==> config.mk <==
export PLATFORM = ihp-sg13g2
export DESIGN_NAME = pneumatic_valve_seq
export DESIGN_NICKNAME = d
export VERILOG_FILES = /design/src/rtl/pneumatic_pkg.sv /design/src/rtl/pneumatic_valve_seq_bit_sync.sv /design/src/rtl/pneumatic_valve_seq.sv
export SDC_FILE = /design/constraint.sdc
export NUM_CORES = 1
export LEC_CHECK = 0
export BUFFER_PORTS_ARGS = -buffer_cell sg13g2_buf_2
export CAP_MARGIN = 25
export CORE_ASPECT_RATIO = 1.2
export CORE_UTILIZATION = 30
export CTS_CLUSTER_SIZE = 8
export DETAILED_ROUTE_END_ITERATION = 8
export SLEW_MARGIN = 20
export SYNTH_ARGS = -nofsm -noshare
export SYNTH_HDL_FRONTEND = slang
export SYNTH_SLANG_ARGS = --single-unit
export TNS_END_PERCENT = 100
==> constraint.sdc <==
create_clock -name clk -period 6.8 [get_ports clk]
set_input_delay 1.36 -clock clk [delete_from_list [all_inputs] [get_ports clk]]
set_output_delay 1.36 -clock clk [all_outputs]
set_load 0.05 [all_outputs]
==> src/rtl/pneumatic_pkg.sv <==
// Shared state encoding and default timing for the pneumatic valve sequencer.
// Pure definitions: no latency, no backpressure.
package pneumatic_pkg;

    typedef enum logic [2:0] {
        IDLE    = 3'd0,
        OPENING = 3'd1,
        HOLD    = 3'd2,
        CLOSING = 3'd3,
        FAULT   = 3'd4
    } state_t;

    localparam int DEF_N_CH         = 3;
    localparam int DEF_STAGGER_CYC  = 50000;
    localparam int DEF_HOLD_MIN_CYC = 500000;
    localparam int DEF_TIMEOUT_CYC  = 50000000;
    localparam int DEF_SYNC_STAGES  = 2;

endpackage

==> src/rtl/pneumatic_valve_seq_bit_sync.sv <==
// Multi-flop synchroniser for an asynchronous single-bit input.
// Latency STAGES cycles; no backpressure.
module bit_sync #(
    parameter int STAGES = 2
) (
    input  logic clk,
    input  logic reset,
    input  logic d,
    output logic q
);

    logic [STAGES-1:0] sync_q;

    always_ff @(posedge clk) begin
        if (!reset) begin
            sync_q <= '0;
        end else begin
            sync_q <= {sync_q[STAGES-2:0], d};
        end
    end

    assign q = sync_q[STAGES-1];

endmodule

==> src/rtl/pneumatic_valve_seq.sv <==
// Staggered open / reverse close valve driver with minimum hold and timeout fault.
// First valve drives SYNC_STAGES edges after signalrasp is sampled high; no backpressure.
module pneumatic_valve_seq
    import pneumatic_pkg::*;
#(
    parameter int N_CH         = DEF_N_CH,
    parameter int STAGGER_CYC  = DEF_STAGGER_CYC,
    parameter int HOLD_MIN_CYC = DEF_HOLD_MIN_CYC,
    parameter int TIMEOUT_CYC  = DEF_TIMEOUT_CYC,
    parameter int SYNC_STAGES  = DEF_SYNC_STAGES
) (
    input  logic            clk,
    input  logic            reset,
    input  logic            signalrasp,
    input  logic [N_CH-1:0] ch_mask,
    input  logic            fault_clr,
    output logic [N_CH-1:0] valve,
    output logic            busy,
    output logic            fault
);

    localparam int TMAX_A = (TIMEOUT_CYC > HOLD_MIN_CYC) ? TIMEOUT_CYC : HOLD_MIN_CYC;
    localparam int TMAX   = (TMAX_A > STAGGER_CYC) ? TMAX_A : STAGGER_CYC;
    localparam int TW     = $clog2(TMAX) + 1;

    logic            cmd_s;
    state_t          state;
    logic [N_CH-1:0] mask_q;
    logic [TW-1:0]   on_timer;
    logic [TW-1:0]   stag_timer;
    logic [TW-1:0]   on_next;
    logic [TW-1:0]   stag_next;
    logic            stag_evt;
    logic            hold_ok;
    logic            tmo;
    logic [N_CH-1:0] first_bit;
    logic [N_CH-1:0] open_bit;
    logic [N_CH-1:0] close_bit;
    logic [N_CH-1:0] valve_cls;

    bit_sync #(
        .STAGES (SYNC_STAGES)
    ) u_cmd_sync (
        .clk   (clk),
        .reset (reset),
        .d     (signalrasp),
        .q     (cmd_s)
    );

    // Timer compares use the post-increment value so events land exactly N cycles after their reference edge.
    always_comb begin
        on_next   = (on_timer >= TW'(TIMEOUT_CYC)) ? on_timer : on_timer + 1'b1;
        stag_next = (stag_timer >= TW'(STAGGER_CYC)) ? stag_timer : stag_timer + 1'b1;
        stag_evt  = (stag_next >= TW'(STAGGER_CYC));
        hold_ok   = (on_next >= TW'(HOLD_MIN_CYC));
        tmo       = (on_next >= TW'(TIMEOUT_CYC));
    end

    // Lowest requested bit, next masked bit to open, highest energised bit to close.
    always_comb begin
        first_bit = '0;
        open_bit  = '0;
        close_bit = '0;
        for (int i = N_CH - 1; i >= 0; i--) begin
            if (ch_mask[i]) begin
                first_bit    = '0;
                first_bit[i] = 1'b1;
            end
            if (mask_q[i] && !valve[i]) begin
                open_bit    = '0;
                open_bit[i] = 1'b1;
            end
        end
        for (int i = 0; i < N_CH; i++) begin
            if (valve[i]) begin
                close_bit    = '0;
                close_bit[i] = 1'b1;
            end
        end
        valve_cls = valve & ~close_bit;
    end

    always_ff @(posedge clk) begin
        if (!reset) begin
            state      <= IDLE;
            valve      <= '0;
            busy       <= 1'b0;
            fault      <= 1'b0;
            mask_q     <= '0;
            on_timer   <= '0;
            stag_timer <= '0;
        end else begin
            case (state)
                IDLE: begin
                    valve <= '0;
                    busy  <= 1'b0;
                    fault <= 1'b0;
                    if (cmd_s && (ch_mask != '0)) begin
                        mask_q     <= ch_mask;
                        valve      <= first_bit;
                        on_timer   <= '0;
                        stag_timer <= '0;
                        busy       <= 1'b1;
                        state      <= OPENING;
                    end
                end
                OPENING, HOLD: begin
                    on_timer   <= on_next;
                    stag_timer <= stag_next;
                    if (tmo) begin
                        valve <= '0;
                        fault <= 1'b1;
                        busy  <= 1'b0;
                        state <= FAULT;
                    end else if (!cmd_s && hold_ok) begin
                        valve      <= valve_cls;
                        stag_timer <= '0;
                        if (valve_cls == '0) begin
                            busy  <= 1'b0;
                            state <= IDLE;
                        end else begin
                            state <= CLOSING;
                        end
                    end else if (state == OPENING) begin
                        if (valve == mask_q) begin
                            state <= HOLD;
                        end else if (stag_evt) begin
                            valve      <= valve | open_bit;
                            stag_timer <= '0;
                        end
                    end
                end
                CLOSING: begin
                    stag_timer <= stag_next;
                    if (stag_evt) begin
                        valve      <= valve_cls;
                        stag_timer <= '0;
                        if (valve_cls == '0) begin
                            busy  <= 1'b0;
                            state <= IDLE;
                        end
                    end
                end
                FAULT: begin
                    valve <= '0;
                    busy  <= 1'b0;
                    fault <= 1'b1;
                    if (fault_clr && !cmd_s) begin
                        fault <= 1'b0;
                        state <= IDLE;
                    end
                end
                default: begin
                    valve <= '0;
                    busy  <= 1'b0;
                    fault <= 1'b0;
                    state <= IDLE;
                end
            endcase
        end
    end

endmodule

==> ihp-sg13g2_excerpts/config.mk <==
# Excerpt of ihp-sg13g2/config.mk
# A value set with ?= is a default, which the design's own settings replace.
export DONT_USE_CELLS += \
sg13g2_lgcp_1 \
sg13g2_sighold \
sg13g2_slgcp_1 \
sg13g2_dfrbp_2
export CORE_MARGIN ?= 17.5
export PLACE_DENSITY ?= 0.65
export MIN_ROUTING_LAYER    ?= Metal2
export MAX_ROUTING_LAYER    ?= Metal5
==> ihp-sg13g2_excerpts/tech.lef <==
# Excerpt of ihp-sg13g2/lef/sg13g2_tech.lef
LAYER Metal1
  TYPE ROUTING ;
  DIRECTION HORIZONTAL ;
  PITCH 0.42 ;
  WIDTH 0.16 ;
END Metal1
LAYER Metal2
  TYPE ROUTING ;
  DIRECTION VERTICAL ;
  PITCH 0.48 ;
  WIDTH 0.20 ;
END Metal2
LAYER Metal3
  TYPE ROUTING ;
  DIRECTION HORIZONTAL ;
  PITCH 0.42 ;
  WIDTH 0.20 ;
END Metal3
LAYER Metal4
  TYPE ROUTING ;
  DIRECTION VERTICAL ;
  PITCH 0.48 ;
  WIDTH 0.20 ;
END Metal4
LAYER Metal5
  TYPE ROUTING ;
  DIRECTION HORIZONTAL ;
  PITCH 0.42 ;
  WIDTH 0.20 ;
END Metal5
# Excerpt of ihp-sg13g2/lef/sg13g2_stdcell.lef
SITE CoreSite
  CLASS CORE ;
  SIZE 0.48 BY 3.78 ;
END CoreSite
==> ihp-sg13g2_excerpts/setRC.tcl <==
# Excerpt of ihp-sg13g2/setRC.tcl
# Resistance in kohm and capacitance in pF, per um of wire. Final timing uses extracted values instead.
set_layer_rc -layer Metal2 -resistance 2.53519E-03 -capacitance 1.69121E-04
set_layer_rc -layer Metal3 -resistance 1.54329E-03 -capacitance 1.82832E-04
set_layer_rc -layer Metal4 -resistance 6.31424E-04 -capacitance 1.66454E-04
set_layer_rc -layer Metal5 -resistance 6.84051E-04 -capacitance 8.57431E-05
set_wire_rc -signal -resistance 2.07259E-03 -capacitance 1.73072E-04
set_wire_rc -clock -resistance 2.48603E-03 -capacitance 1.44812E-04
==> ihp-sg13g2_excerpts/cells.lib <==
/* Excerpt of the cell library that the flow read, with its values unchanged. It holds, for a
   selection of cell families, the type with the most instances after synthesis of the first run. It
   also covers part of the worst setup path after synthesis of the first run. Delay tables are given
   for some arcs of that path. Further tables are examples, with their first few index points only.
   Everything else is left out. */
/* ihp-sg13g2/lib/sg13g2_stdcell_typ_1p20V_25C.lib */
library (sg13g2_stdcell_typ_1p20V_25C) {
  delay_model : table_lookup;
  capacitive_load_unit (1,pf);
  leakage_power_unit : "1pW";
  time_unit : "1ns";
  voltage_unit : "1V";
  input_threshold_pct_fall : 50;
  input_threshold_pct_rise : 50;
  nom_temperature : 25;
  nom_voltage : 1.2;
  output_threshold_pct_fall : 50;
  output_threshold_pct_rise : 50;
  slew_lower_threshold_pct_fall : 20;
  slew_lower_threshold_pct_rise : 20;
  slew_upper_threshold_pct_fall : 80;
  slew_upper_threshold_pct_rise : 80;
  operating_conditions (sg13g2_stdcell_typ_1p20V_25C) {
    process : 1;
    temperature : 25;
    voltage : 1.2;
  }
  lu_table_template (TIMING_DELAY_7x7ds1) {
    variable_1 : input_net_transition;
    variable_2 : total_output_net_capacitance;
  }
  power_lut_template (passive_POWER_7x1ds1) {
    variable_1 : input_transition_time;
  }
  cell (sg13g2_a21oi_1) {
    area : 9.072;
    cell_leakage_power : 114.477;
    pin (Y) {
      direction : "output";
      function : "!((A1*A2)+B1)";
      timing () {
        related_pin : "A1";
        timing_sense : negative_unate;
        timing_type : combinational;
        cell_rise (TIMING_DELAY_7x7ds1) {
          index_1 ("0.0186, 0.0966, 0.174, 0.3294, 0.6408, 1.263, 2.5074");
          index_2 ("0.001, 0.0234, 0.039, 0.0648, 0.108, 0.18, 0.3");
          values ( \
            "0.0469102, 0.178703, 0.268736, 0.417645, 0.666346, 1.08112, 1.77306", \
            "0.0726478, 0.211162, 0.301619, 0.450773, 0.700058, 1.11469, 1.80719", \
            "0.0867366, 0.238452, 0.33006, 0.479457, 0.728737, 1.14493, 1.8359", \
            "0.104241, 0.286579, 0.384197, 0.536899, 0.787412, 1.20277, 1.8944", \
            "0.123357, 0.362764, 0.476565, 0.644055, 0.90416, 1.32262, 2.015", \
            "0.142695, 0.469674, 0.613915, 0.814119, 1.10644, 1.5496, 2.25152", \
            "0.167298, 0.610371, 0.806202, 1.06678, 1.42268, 1.93598, 2.69387" \
          );
        }
      }
    }
    pin (A1) {
      direction : "input";
      capacitance : 0.00301392;
      rise_capacitance : 0.00298592;
      fall_capacitance : 0.00304192;
    }
    pin (A2) {
      direction : "input";
      capacitance : 0.00304949;
      rise_capacitance : 0.00309582;
      fall_capacitance : 0.00300316;
    }
    pin (B1) {
      direction : "input";
      capacitance : 0.00287829;
      rise_capacitance : 0.0029488;
      fall_capacitance : 0.00280779;
    }
  }
  cell (sg13g2_dfrbpq_1) {
    area : 48.9888;
    cell_leakage_power : 510.516;
    pin (Q) {
      direction : "output";
      function : "IQ";
    }
    pin (CLK) {
      direction : "input";
      capacitance : 0.00276968;
      rise_capacitance : 0.00296935;
      fall_capacitance : 0.00253673;
      internal_power () {
        rise_power (passive_POWER_7x1ds1) {
          index_1 ("0.0186, 0.0966");
          values ( \
            "0.0110468, 0.0106605" \
          );
        }
      }
    }
    pin (D) {
      direction : "input";
      capacitance : 0.00141962;
      rise_capacitance : 0.00140953;
      fall_capacitance : 0.00142972;
    }
    pin (RESET_B) {
      direction : "input";
      capacitance : 0.00508666;
      rise_capacitance : 0.00509659;
      fall_capacitance : 0.00507838;
    }
    ff (IQ,IQN) {
      clear : "RESET_B'";
      clocked_on : "CLK";
      next_state : "D";
    }
  }
  cell (sg13g2_nor2_1) {
    area : 7.2576;
    cell_leakage_power : 82.9235;
    pin (Y) {
      direction : "output";
      function : "!(A+B)";
    }
    pin (A) {
      direction : "input";
      capacitance : 0.00304068;
      rise_capacitance : 0.00301218;
      fall_capacitance : 0.00306918;
    }
    pin (B) {
      direction : "input";
      capacitance : 0.00291906;
      rise_capacitance : 0.00299277;
      fall_capacitance : 0.00284534;
    }
  }
  cell (sg13g2_nor3_1) {
    area : 9.072;
    pin (Y) {
      direction : "output";
      function : "!(A+B+C)";
      timing () {
        related_pin : "A";
        timing_sense : negative_unate;
        timing_type : combinational;
        cell_rise (TIMING_DELAY_7x7ds1) {
          index_1 ("0.0186, 0.0966, 0.174, 0.3294, 0.6408, 1.263, 2.5074");
          index_2 ("0.001, 0.0234, 0.039, 0.0648, 0.108, 0.18, 0.3");
          values ( \
            "0.0767666, 0.275602, 0.412142, 0.637529, 1.01487, 1.64369, 2.69153", \
            "0.10234, 0.302984, 0.439952, 0.666129, 1.04405, 1.67329, 2.72087", \
            "0.117871, 0.324683, 0.461865, 0.68812, 1.06613, 1.6956, 2.74491", \
            "0.138629, 0.36402, 0.503558, 0.730314, 1.10864, 1.73853, 2.78774", \
            "0.162883, 0.429912, 0.579687, 0.813857, 1.19485, 1.82446, 2.87327", \
            "0.189889, 0.530382, 0.701577, 0.958264, 1.3575, 1.99605, 3.04455", \
            "0.23146, 0.67351, 0.885641, 1.18532, 1.63072, 2.31122, 3.38852" \
          );
        }
      }
    }
    pin (A) {
      direction : "input";
      capacitance : 0.00301098;
      rise_capacitance : 0.00297013;
      fall_capacitance : 0.00305182;
    }
    pin (B) {
      direction : "input";
      capacitance : 0.00302226;
      rise_capacitance : 0.00301265;
      fall_capacitance : 0.00303188;
    }
    pin (C) {
      direction : "input";
      capacitance : 0.00289876;
      rise_capacitance : 0.00297618;
      fall_capacitance : 0.00282134;
    }
  }
}
Word-level counts from Yosys, hierarchy flattened
Index checks and enable logic that the tools add are counted.

Input port bits: 7. Logic and storage cells: 103. Register bits after elaboration: 67.

$add $sub $neg: 2. Bitwise logic cells: 4. Reduce and logical (&&, ||, !) cells: 23. Magnitude comparators: 5. Equal/unequal tests: 15. Mux-type cells: 46.

Operators by type and width (count): 2-to-1 mux 27 bit (8); case mux 27 bit (3 select lines) (1); 2-to-1 mux 3 bit (23); adder 27 x 1 -> 27 bit, second input constant (2); greater-or-equal comparator 27 x 16 -> 1 bit, second input constant (2); greater-or-equal comparator 27 x 26 -> 1 bit, second input constant (2); case mux 27 bit (2 select lines) (1); greater-or-equal comparator 27 x 19 -> 1 bit, second input constant (1); != test 4 bit, second input constant (4); case mux 3 bit (4 select lines) (1); != test 2 bit, second input constant (5); AND reduction 2 bit (5); case mux 3 bit (3 select lines) (1); 2-to-1 mux 1 bit (8); equality test 3 x 2 -> 1 bit, second input constant (2); logical AND 1 bit (6); logical NOT 3 bit (2); case mux 1 bit (3 select lines) (2); AND reduction 6 bit (1); nonzero test 3 bit (2); logical NOT 1 bit (4); AND reduction 4 bit (1); bitwise AND 3 bit (1); equality test 3 x 1 -> 1 bit, second input constant (1); other kinds (9) (9).

Logic depth before layout (Yosys ltp)
Gate-level depths: netlist of the first run.

Depth in word-level cells: 12. Depth in mapped cells: 16.

By module
From an unflattened synthesis of the first run, not the netlist that was laid out.

Cells, all modules: 607. Area total of the unflattened synthesis: 8523.7 µm².

By module, submodules not included: pneumatic_valve_seq (times used 1, cells each 602, area an instance 8400.3 µm²); bit_sync (times used 1, cells each 5, area an instance 123.4 µm²).

Worst setup path before layout of the first run
OpenSTA, ideal clock, no wires.

Path kind: input to register. Start point: input port ch_mask[2]. End point: register stag_timer[12]. Setup time: 126 ps. Setup slack: 4403 ps. Cell stages on the path: 10. Path buffers: 2. Arrival time: 2271 ps. Cells stage by stage: nor3_1 -> nand2b_1 -> a21o_1 -> buf_1 -> nor2_1 -> buf_1 -> or2_1 -> a22oi_1 -> o21ai_1 -> a21oi_1.

Cells in the longest elaborated chain, start to end: 4.

RTL lines: start, declared (line pneumatic_valve_seq.sv:15) `input logic [N_CH-1:0] ch_mask,`; nonzero test 3 bit (line pneumatic_valve_seq.sv:98) `if (cmd_s && (ch_mask != '0)) begin`; logical AND 1 bit (line pneumatic_valve_seq.sv:98); != test 2 bit (no source line); AND reduction 2 bit (no source line); end signal, assigned (line pneumatic_valve_seq.sv:109) `stag_timer <= stag_next;`; end signal, assigned (line pneumatic_valve_seq.sv:134) `stag_timer <= stag_next;`; end, declared (line pneumatic_valve_seq.sv:30) `logic [TW-1:0] stag_timer;`.

Every way passes these cells. A chain may end at the register's enable or synchronous reset.

Final worst setup path of the first run
Start point: register on_timer[8]. End point: register stag_timer[4].

Cells in the longest elaborated chain, start to end: 7.

RTL lines: start, declared (line pneumatic_valve_seq.sv:29) `logic [TW-1:0] on_timer;`; start signal, assigned (line pneumatic_valve_seq.sv:108) `on_timer <= on_next;`; adder 27 x 1 -> 27 bit / greater-or-equal comparator 27 x 26 -> 1 bit (equally long branches) (line pneumatic_valve_seq.sv:52) `on_next = (on_timer >= TW'(TIMEOUT_CYC)) ? on_timer : on_timer + 1'b1;`; 2-to-1 mux 27 bit * (line pneumatic_valve_seq.sv:52); greater-or-equal comparator 27 x 19 -> 1 bit (line pneumatic_valve_seq.sv:55) `hold_ok = (on_next >= TW'(HOLD_MIN_CYC));`; logical AND 1 bit (line pneumatic_valve_seq.sv:115) `end else if (!cmd_s && hold_ok) begin`; 2-to-1 mux 27 bit (line pneumatic_valve_seq.sv:115); 2-to-1 mux 27 bit * (line pneumatic_valve_seq.sv:110) `if (tmo) begin`; case mux 27 bit (3 select lines) * (line pneumatic_valve_seq.sv:93) `case (state)`.

Mark *: on every way between the ends. The rest lies on a longest branch, timed or not.

Cells and area after synthesis of the first run, for the excerpt's cell types
Cells by type: dfrbpq_1 (count 67, area 3282.2 µm²); nor2_1 (count 65, area 471.7 µm²); a21oi_1 (count 60, area 544.3 µm²); nor3_1 (count 24, area 217.7 µm²); other types (31) (count 387, area 3751.8 µm²); total (count 603, area 8267.8 µm²).

Cell delays on the worst setup path before layout of the first run
OpenSTA, ideal clock, no wires.

Path kind: input to register. Input arrival: 1.3600 ns.

Arcs: nor3_1 (pins A->Y, edges fall->rise, input transition 0.0000 ns, load 0.0023 pF, arc delay 0.0819 ns); nand2b_1 (pins A_N->Y, edges rise->rise, input transition 0.0677 ns, load 0.0108 pF, arc delay 0.1018 ns); a21o_1 (pins A1->X, edges rise->rise, input transition 0.0631 ns, load 0.0023 pF, arc delay 0.1053 ns); buf_1 (pins A->X, edges rise->rise, input transition 0.0280 ns, load 0.0202 pF, arc delay 0.1101 ns); nor2_1 (pins A->Y, edges rise->fall, input transition 0.0911 ns, load 0.0022 pF, arc delay 0.0535 ns); buf_1 (pins A->X, edges fall->fall, input transition 0.0324 ns, load 0.0303 pF, arc delay 0.1295 ns); or2_1 (pins A->X, edges fall->fall, input transition 0.1006 ns, load 0.0029 pF, arc delay 0.1287 ns); a22oi_1 (pins B1->Y, edges fall->rise, input transition 0.0287 ns, load 0.0035 pF, arc delay 0.0760 ns); o21ai_1 (pins A2->Y, edges rise->fall, input transition 0.0712 ns, load 0.0030 pF, arc delay 0.0643 ns); a21oi_1 (pins A1->Y, edges fall->rise, input transition 0.0495 ns, load 0.0014 pF, arc delay 0.0596 ns).

Arrival time: 2.2707 ns. Required time: 6.6738 ns. Setup slack: 4.4032 ns.

==> reports/summary.txt, run 1 <==
Power per cell area - 149 nW/um^2
Io pins - 12
Yosys reg bits - 67
Most frequent cells in the layout - 67 x dfrbpq_1, 67 x tiehi, 65 x nor2_1
Drt drc - 0
Routed Wire Length - 15.2 mm
IO Port Bufs - 11
YS warnings - 1
Relative slew slack - 0.864
Internal power - 1020 uW
CP Data Arrival Time - 2.84 ns
Max-fanout violation count - 1
Share of cells above drive strength 1 - 0.0526
Tap cell count - 0
Clock Path Buffers - 2
Cells after Synth - 603
Final Non-Filler Cells - 685
VDD IR max - 2.08 mV
Synth cell types - 35
Crit Reg-Reg Startpoint - on_timer[8]$_SDFFE_PN0P_
Root Driver - buf_8
Dpl hpwl - 11.5 mm
Via-per-instance ratio - 6.20
Fin. Hold Viols - 0
Die Area - 40500 sq um
Sequential-to-total area share from yosys stat - 0.397
First-pass GRT wire length - 25.1 mm
WS Path Type - flip-flop to flip-flop
Placed Cells - 655
Largest net degree at the start of global routing - 17
Period utilization - 0.393
Class of the worst hold path - flip-flop to flip-flop
Die X - 187 um
Comb power frac - 0.229
Clock latency at the later pin of the worst-skew pair - 0.29 ns
Psw - 380 uW
First drt pass iteration count - 5
Final number of max-transition violations - 0
RSZ-0062 raised after global routing - false
CTS tree - built
WL/cell - 22.2 um
LEAKAGE - 1.13 uW
GR Overflow Total - 0
Chip height - 217 um
CTS clk-pin slew, worst paths - 0.03 ns
Final setup vio count - 0
Status - finished, violations left
Dominant synthesized flop cell - dfrbpq_1
Violated checks - fanout limit
CP endpoint kind - flip-flop
Beginning of the critical path - on_timer[8]$_SDFFE_PN0P_
Sw Ratio - 0.272
Pwr Total - 1400 uW
Tot GR Track Use - 0.0521
Hold_buf cts - 0
DR WL Metal4 - 659 um
Wire length on Metal2 - 8.36 mm
Clock skew - 0.00526 ns
Critical path required time - 6.97 ns
Slew at the pin with the worst max-slew slack - 0.342 ns
Worst Hold Path Cells - 1
Setup_tns - 0 ns
Setup Buffers After CTS - 0
Starting Density - 0.308
CP Max Fanout - 8
Routed via count - 4249
Rows - 47
R2R depth - 13
Cts bufs inserted - 17
Core area - 26900 sq um
Fmax - 374 MHz
Metal3 wire len - 6.18 mm
Clock share of power - 0.364
# resized after CTS - 0
Iter 0 DRT Violations - 241
Nets@finish - 681
Hold Crit Start - u_cmd_sync.sync_q[0]$_SDFF_PN0_
Synthesized area - 8270 sq um
Number of global-route vias before repair - 4131
Sequential power share - 0.407
Max Cap Violations - 0
Area delta synth->final - 13.8%
Synth Area per Inst - 13.7 sq um
Initial antenna violation count - 0
Diodes inserted - 0
CTS sink cnt - 67
Placer Congestion - 0.450
Min Tclk post-route - 2.67 ns
Post-route ant nets - 0
CTS H-Tree Depth - 4
Crit start category - flip-flop
-- registers in the layout (all words and copies together), names as in the netlist --
name / flops
on_timer: 27
state: 3
mask_q: 3
fault: 1
stag_timer: 27
valve: 3
busy: 1
u_cmd_sync.sync_q: 2
-- cell families (layout without fill, tap and decap cells) --
logic type | after synthesis | in the layout | synth area share
DFF | 67 | 67 | 0.397
buffers and inverters | 77 | 93 | 0.0720
other | 1 | 67 | 0.000878
AOI/OAI and AO/OA | 141 | 141 | 0.169
xor gates and xnor gates | 8 | 8 | 0.0140
and+or+nand+nor | 301 | 301 | 0.330
muxes | 8 | 8 | 0.0176
-- power groups by stage --
stage	clock network, uW	logic [uW]	registers, uW
floorplan	0	251	571
global placement	0	321	575
detailed placement	0	319	575
CTS	516	320	570
global route	533	359	572
finish	509	320	570
-- per-stage QoR --
step	hold slack, ns	setup slack, ns	util	area [sq um]
after CTS	0.265	4.13	0.350	9410
final	0.261	4.13	0.350	9410
after global placement	0.257	4.15	0.320	8590
after floorplan	0.249	4.40	-	8750
after global routing	0.266	3.85	0.350	9410
after detailed placement	0.257	4.13	0.320	8590
-- metal layers --
layer | up-vias | global-route usage | part of all wire
Metal5 | - | 0 | 0
Metal4 | 0 | 0.00181 | 0.043
Metal3 | 111 | 0.0790 | 0.41
Metal2 | 1913 | 0.132 | 0.55
Metal1 | 2225 | - | -
-- final cells by class --
cell class	instances	area, sq um
clock buffers	17	749
clock inverters	13	70.8
fillers	1767	17500
inverters	21	114
multi-input cells	458	4380
flip-flops and latches	67	3280
tie cells	67	486
repair buffers	42	325
-- cell usage after synthesis (4+ instances only) --
cell | n | share of area
mux2_1 | 8 | 0.018
xor2_1 | 6 | 0.011
inv_1 | 21 | 0.014
a21oi_1 | 60 | 0.066
and4_1 | 7 | 0.012
nand2_1 | 49 | 0.043
buf_4 | 7 | 0.012
or3_1 | 4 | 0.0061
and3_1 | 5 | 0.0077
buf_2 | 4 | 0.0044
or2_1 | 12 | 0.013
nor3_1 | 24 | 0.026
and2_1 | 38 | 0.042
nand4_1 | 17 | 0.022
nor2b_1 | 8 | 0.0088
nor4_1 | 15 | 0.020
buf_1 | 44 | 0.039
nand3_1 | 28 | 0.031
nand2b_1 | 17 | 0.019
nor2_1 | 65 | 0.057
a21o_1 | 12 | 0.018
a221oi_1 | 9 | 0.016
o21ai_1 | 48 | 0.053
dfrbpq_1 | 67 | 0.40
a22oi_1 | 11 | 0.014
-- critical path, cell delays in order (launching register included) --
cell	delay, ns
dfrbpq_1	0.23
or4_1	0.26
or2_1	0.12
a21o_1	0.17
a21oi_1	0.24
buf_1	0.20
nand4_1	0.14
a221oi_1	0.33
o21ai_1	0.28
nand2_1	0.08
a21o_1	0.11
buf_1	0.18
nand4_1	0.14
nand4_1	0.08
-- path summary, 6_finish.rpt --
path              slack, ns                               to
setup reg to reg       4.13       stag_timer[4]$_SDFFE_PN0P_
hold / removal         0.26  u_cmd_sync.sync_q[1]$_SDFF_PN0_
hold reg to reg        0.26  u_cmd_sync.sync_q[1]$_SDFF_PN0_
setup / recovery       4.13       stag_timer[4]$_SDFFE_PN0P_
Power figures use the tool's default switching activity.
==> run 2: changes to the inputs <==
==> constraint.sdc (replaced) <==
create_clock -name clk -period 2.5 [get_ports clk]
set_input_delay 0.5 -clock clk [delete_from_list [all_inputs] [get_ports clk]]
set_output_delay 0.5 -clock clk [all_outputs]
set_load 0.05 [all_outputs]
==> run 2 against run 1 <==
  * The run still ends with fanout limit unresolved
  * Critical endpoint is now valve[0]$_SDFFE_PN0P_
  * Largest cell class unchanged
  * Critical path depth unchanged
  * Clock skew rose by 0.0011 ns
  * Critical path type unchanged
  * Sequential share of layout area down 0.58 points
==> reports/summary.txt, run 2 (same netlist as run 1, synthesis figures left out) <==
Dpl hpwl - 12.0 mm (+4.4%)
Sw Ratio - 0.274 (+0.00217)
Clock skew - 0.00633 ns (+0.00107 ns)
Die X - 187 um (unchanged)
Root Driver - buf_8
Worst Path Buf+Inv - 2 (unchanged)
Via-per-instance ratio - 6.13 (-1.2%)
Class of the worst hold path - flip-flop to flip-flop
Tap cell count - 0 (unchanged)
Io pins - 12 (unchanged)
Clock share of power - 0.362 (-0.002)
Clock Path Buffers - 2 (unchanged)
Final setup margin - 0.203 ns (-3.92 ns)
Violated checks - fanout limit
Comb power frac - 0.233 (+0.004)
CP Max Fanout - 6 (-2)
Final Non-Filler Cells - 702 (+2.5%)
Number of global-route vias before repair - 4186 (+1.3%)
Share of cells above drive strength 1 - 0.0598 (+0.00727)
Rows - 47 (unchanged)
Placed Cells - 672 (+2.6%)
Max incr delay on CP - 0.23 ns (-0.10 ns)
CP endpoint kind - flip-flop
Critical path required time - 2.66 ns (-4.31 ns)
Top Registers - on_timer (27), stag_timer (27)
Sequential power share - 0.405 (-0.002)
Crit start category - flip-flop
Wire length on Metal2 - 8.92 mm (+6.8%)
LEAKAGE - 1.12 uW (-0.97%)
Chip height - 217 um (unchanged)
Drt drc - 0 (unchanged)
Fin. Hold Viols - 0 (unchanged)
Worst path cell trace - or4_1 > or2_1 > a21o_1 > a21oi_2 > mux2_1 > nor4_1 > a221oi_1 > buf_1 > buf_1 > o21ai_1 > nand2_2 > and4_1 > nor3_1
IO Port Bufs - 11 (unchanged)
Core area - 26900 sq um (unchanged)
CTS H-Tree Depth - 4 (unchanged)
Crit-path most repeated cell - buf_1
Power per cell area - 401 nW/um^2 (+170%)
Placer Congestion - 0.470 (+4.6%)
Initial antenna violation count - 0 (unchanged)
WS Path Type - flip-flop to flip-flop
Placement Setup Slack - 0.155 ns (-3.97 ns)
Period utilization - 0.919 (+0.525)
Relative slew slack - 0.876 (+0.0125)
Metal3 wire len - 6.32 mm (+2.2%)
Setup_tns - 0 ns (unchanged)
Internal power - 2780 uW (+170%)
Nets@finish - 698 (+2.5%)
Fmax - 435 MHz (+16%)
Max Cap Violations - 0 (unchanged)
Post-route ant nets - 0 (unchanged)
Slew at the pin with the worst max-slew slack - 0.310 ns (-0.0313 ns)
Die Area - 40500 sq um (unchanged)
Area delta synth->final - 15.7%
Max-fanout violation count - 1 (unchanged)
CTS tree - built
Min Tclk post-route - 2.30 ns (-0.378 ns)
Routed via count - 4303 (+1.3%)
RSZ-0062 raised after global routing - false
CP Data Arrival Time - 2.46 ns (-0.38 ns)
Status - finished, violations left
CTS clk-pin slew, worst paths - 0.03 ns (about the same)
Routed Wire Length - 15.8 mm (+4.0%)
Starting Density - 0.308 (unchanged)
Most frequent cells in the layout - 67 x dfrbpq_1, 67 x tiehi, 64 x nor2_1
Largest net degree at the start of global routing - 17 (unchanged)
First-pass GRT wire length - 25.5 mm (+1.6%)
Cts bufs inserted - 17 (unchanged)
CP max stage cell - or4_1
Final number of max-transition violations - 0 (unchanged)
Diodes inserted - 0 (unchanged)
GR Overflow Total - 0 (unchanged)
Iter 0 DRT Violations - 264 (+9.5%)
Tot GR Track Use - 0.0538 (+0.00171)
Final setup vio count - 0 (unchanged)
Clock latency at the later pin of the worst-skew pair - 0.29 ns (about the same)
First drt pass iteration count - 4 (-1)
WL/cell - 22.5 um (+1.5%)
CP top delay family - simple AND/OR/NAND/NOR gates
Psw - 1050 uW (+180%)
VDD IR max - 8.96 mV (+330%)
CTS sink cnt - 67 (unchanged)
DR WL Metal4 - 567 um (-14%)
==> run 2: layer usage <==
metal   vias up  GRT usage  share of wire
Metal5        -          0              0
Metal4        0    0.00149          0.036
Metal3       79     0.0801           0.40
Metal2     1964      0.138           0.56
Metal1     2260          -              -
==> run 2: timing repair <==
item                                    CTS  global route
gates resized for setup                   0             5
setup buffers                             0             0
hold buffers                              0             0
endpoints found under the setup margin    0            18
==> run 2: power groups by stage <==
stage / Sequential (uW) / Combinational [uW] / Clock (uW)
floorplan: 1550 / 684 / 0
global placement: 1560 / 883 / 0
detailed placement: 1560 / 888 / 0
CTS: 1550 / 893 / 1410
global route: 1560 / 1000 / 1470
finish: 1550 / 894 / 1390
==> run 2: worst paths after layout <==
path | start | end | slack (ns) | depth (start not counted)
hold reg to reg | u_cmd_sync.sync_q[0]$_SDFF_PN0_ | u_cmd_sync.sync_q[1]$_SDFF_PN0_ | 0.26 | 1
setup reg to reg | on_timer[9]$_SDFFE_PN0P_ | valve[0]$_SDFFE_PN0P_ | 0.20 | 13
setup / recovery | on_timer[9]$_SDFFE_PN0P_ | valve[0]$_SDFFE_PN0P_ | 0.20 | 13
hold / removal | u_cmd_sync.sync_q[0]$_SDFF_PN0_ | u_cmd_sync.sync_q[1]$_SDFF_PN0_ | 0.26 | 1
==> run 2: area by class of cell <==
type | count | area, sq um
clock buffers | 17 | 749
tie cells | 67 | 486
multi-input cells | 458 | 4420
flip-flops and latches | 67 | 3280
clock inverters | 13 | 70.8
fillers | 1773 | 17300
repair buffers | 59 | 450
inverters | 21 | 114
==> run 2: metrics by stage <==
stage | cell area [sq um] | total power, uW | utilization | hold WS (ns)
floorplan | 8750 | 2240 | - | 0.249
global placement | 8720 | 2450 | 0.324 | 0.251
detailed placement | 8720 | 2450 | 0.324 | 0.259
CTS | 9540 | 3860 | 0.355 | 0.272
global route | 9570 | 4020 | 0.356 | 0.280
finish | 9570 | 3830 | 0.356 | 0.265
==> run 3: changes to the inputs <==
--- a/config.mk
+++ b/config.mk
@@ -14,5 +14,6 @@
 export SLEW_MARGIN = 20
 export SYNTH_ARGS = -nofsm -noshare
 export SYNTH_HDL_FRONTEND = slang
+export SYNTH_HIERARCHICAL = 1
 export SYNTH_SLANG_ARGS = --single-unit
 export TNS_END_PERCENT = 100
==> run 3 against run 2 <==
  * The flow still finishes with violations (fanout limit)
  * Highest routed layer unchanged
  * Global-route usage is 0.094 points higher
  * Register-to-register slack worse by 0.04 ns
  * Clock skew is 0.0012 ns lower
  * Largest power group unchanged
==> reports/summary.txt, run 3 <==
Starting Density - 0.306 (-0.00194)
Yosys top cell by area - dfrbpq_1
Psw - 1140 uW (+8.2%)
Synth top area cells - dfrbpq_1 39%, a21oi_1 7.6%, o21ai_1 5.0%
Die X - 189 um (+1.2%)
Clock share of power - 0.348 (-0.014)
Largest net degree at the start of global routing - 17 (unchanged)
Worst Path Buf+Inv - 0 (-2)
WL/cell - 23.3 um (+3.6%)
Core area - 27900 sq um (+3.7%)
Violated checks - fanout limit
Dominant synthesized flop cell - dfrbpq_1
Yosys reg bits - 67 (unchanged)
Comb power frac - 0.251 (+0.018)
Fmax - 429 MHz (-1.5%)
Setup_tns - 0 ns (unchanged)
Crit start category - flip-flop
Sequential power share - 0.402 (-0.003)
Post-route ant nets - 0 (unchanged)
First-pass GRT wire length - 26.6 mm (+4.3%)
Max-fanout violation count - 1 (unchanged)
Routed Wire Length - 16.3 mm (+3.1%)
Root Driver - buf_8
Sequential Area - 3280 sq um (unchanged)
Filler Cell Count - 1885 (+6.3%)
IO Port Bufs - 11 (unchanged)
Core Util, Final - 0.346 (-0.0107)
Tap cell count - 0 (unchanged)
Area of the multi-input gates - 4580 sq um (+3.7%)
Worst Hold Path Cells - 1 (unchanged)
Setup Buffers After CTS - 0 (unchanged)
Chip height - 220 um (+1.3%)
Cts bufs inserted - 17 (unchanged)
Top cells by count, synth - 71 x a21oi_1, 67 x dfrbpq_1, 50 x nand2_1, 50 x nor2_1, 47 x o21ai_1
Final setup margin - 0.168 ns (-0.0350 ns)
Synthesized area - 8520 sq um (+3.1%)
CP max stage cell - a221oi_1
Final number of max-transition violations - 0 (unchanged)
Class of the worst hold path - flip-flop to flip-flop
Slew at the pin with the worst max-slew slack - 0.422 ns (+0.111 ns)
Count leader, synth - a21oi_1
Post-synth top area share - 0.385 (-0.0119)
Max incr delay on CP - 0.31 ns (+0.08 ns)
Via-per-instance ratio - 6.36 (+3.7%)
CTS sink cnt - 67 (unchanged)
Die Area - 41500 sq um (+2.5%)
CTS clk-pin slew, worst paths - 0.03 ns (about the same)
Hold_buf cts - 0 (unchanged)
Top Registers - on_timer (27), stag_timer (27)
Relative slew slack - 0.832 (-0.0444)
Metal3 wire len - 6.74 mm (+6.6%)
Final setup vio count - 0 (unchanged)
Most common cell after layout, fill and taps aside - a21oi_1
Most frequent cells in the layout - 71 x a21oi_1, 67 x dfrbpq_1, 67 x tiehi
Synth cell types - 39 (+11%)
Placement Setup Slack - 0.212 ns (+0.0569 ns)
CP Max Fanout - 8 (+2)
RSZ-0062 raised after global routing - false
Io pins - 12 (unchanged)
Cells after Synth - 607 (+0.66%)
First drt pass iteration count - 5 (+1)
Final Non-Filler Cells - 699 (-0.43%)
Dpl hpwl - 12.2 mm (+2.1%)
Placed Cells - 669 (-0.45%)
YS warnings - 4 (+3)
Sequential-to-total area share from yosys stat - 0.385 (-0.0119)
CP top delay family - simple AND/OR/NAND/NOR gates
Area delta synth->final - 13.0%
Critical path required time - 2.67 ns (about the same)
Max Cap Violations - 0 (unchanged)
Tot GR Track Use - 0.0547 (+0.000937)
Clock skew - 0.00518 ns (-0.00115 ns)
Internal power - 2830 uW (+1.7%)
Initial antenna violation count - 0 (unchanged)
Number of global-route vias before repair - 4305 (+2.8%)
Stages on the worst setup path - 10 (-3)
Synth Area per Inst - 14.0 sq um (+2.4%)
Power per cell area - 412 nW/um^2 (+2.9%)
R2R depth - 10 (-3)
VDD IR max - 7.37 mV (-18%)
Clock latency at the later pin of the worst-skew pair - 0.30 ns (about the same)
Drt drc - 0 (unchanged)
Clock Path Buffers - 2 (unchanged)
Min Tclk post-route - 2.33 ns (+0.0350 ns)
CTS tree - built
Share of cells above drive strength 1 - 0.0601 (+0.000257)
Period utilization - 0.933 (+0.0140)
CTS H-Tree Depth - 4 (unchanged)
Diodes inserted - 0 (unchanged)
CP endpoint kind - flip-flop
Status - finished, violations left
GR Overflow Total - 0 (unchanged)
Routed via count - 4444 (+3.3%)
Worst hold margin - 0.258 ns (-0.00648 ns)
Worst path cell trace - nand4_1 > nor2_2 > a21o_2 > a21oi_2 > mux2_1 > nand4_1 > and4_1 > a221oi_1 > a21oi_2 > nor3_2
Placer Congestion - 0.459 (-2.5%)
Wire length on Metal2 - 8.74 mm (-2.1%)
Nets@finish - 695 (-0.43%)
WS Path Type - flip-flop to flip-flop
# resized after CTS - 0 (unchanged)
CP Data Arrival Time - 2.50 ns (+0.04 ns)
DR WL Metal4 - 826 um (+46%)
LEAKAGE - 1.17 uW (+4.5%)
Sw Ratio - 0.286 (+0.0125)
Rows - 48 (+2.1%)
Iter 0 DRT Violations - 273 (+3.4%)
Fin. Hold Viols - 0 (unchanged)
## run 3: cell types whose count changed in the layout (fill, tap and decap cells not counted), moves of 4 or more
cell | before | now
buf_1 | 47 | 33
nor2_1 | 64 | 50
a21oi_1 | 59 | 71
and3_1 | 5 | 16
xnor2_1 | 2 | 11
nand3b_1 | 3 | 11
mux2_1 | 8 | 3
nand3_1 | 28 | 23
nor3_1 | 24 | 29
and2_1 | 38 | 34
nor2b_1 | 8 | 12
xor2_1 | 6 | 2
## run 3: layer usage
metal / vias to the layer above / share of wire / global-route usage
Metal1: 2294 / - / -
Metal5: - / 0 / 0
Metal4: 0 / 0.051 / 0.00130
Metal2: 2001 / 0.54 / 0.144
Metal3: 149 / 0.41 / 0.0812
## run 3: cell type report
class                      instances  area share
clock buffer                      17      0.0778
clock inverter                    13     0.00735
inverter                          22      0.0124
multi-input combinational        469       0.476
sequential                        67       0.341
tie                               67      0.0505
timing repair buffer              44      0.0352
## run 3: path summary, 6_finish.rpt
kind | from | endpoint | slack [ns]
worst max register to register | on_timer[17]$_SDFFE_PN0P_ | valve[0]$_SDFFE_PN0P_ | 0.17
worst min-delay path | u_cmd_sync/sync_q[0]$_SDFF_PN0_ | u_cmd_sync/sync_q[1]$_SDFF_PN0_ | 0.26
worst min register to register | u_cmd_sync/sync_q[0]$_SDFF_PN0_ | u_cmd_sync/sync_q[1]$_SDFF_PN0_ | 0.26
worst max-delay path | on_timer[17]$_SDFFE_PN0P_ | valve[0]$_SDFFE_PN0P_ | 0.17
## run 3: logic make-up (layout without fill, tap and decap cells)
logic type	Yosys count	in the layout	share of synthesized area
other	2	67	0.00170
buffers and inverters	69	96	0.0758
muxes	4	4	0.00873
xor gates and xnor gates	13	13	0.0221
and+or+nand+nor	295	295	0.321
AOI/OAI and AO/OA	157	157	0.186
DFF	67	67	0.385
## run 3: power by group through the flow
stage / sequential (uW) / clock (uW) / combinational [uW]
6_report: 1590 / 1380 / 995
4_1_cts: 1600 / 1410 / 989
5_1_grt: 1600 / 1460 / 1110
3_3_place_gp: 1610 / 0 / 985
3_5_place_dp: 1610 / 0 / 980
2_1_floorplan: 1620 / 0 / 694
## run 3: per-stage QoR
stage / area (sq um) / power (uW)
after detailed placement: 8810 / 2590
final: 9630 / 3970
after floorplan: 9000 / 2320
after global placement: 8810 / 2590
after CTS: 9630 / 3990
after global routing: 9630 / 4170
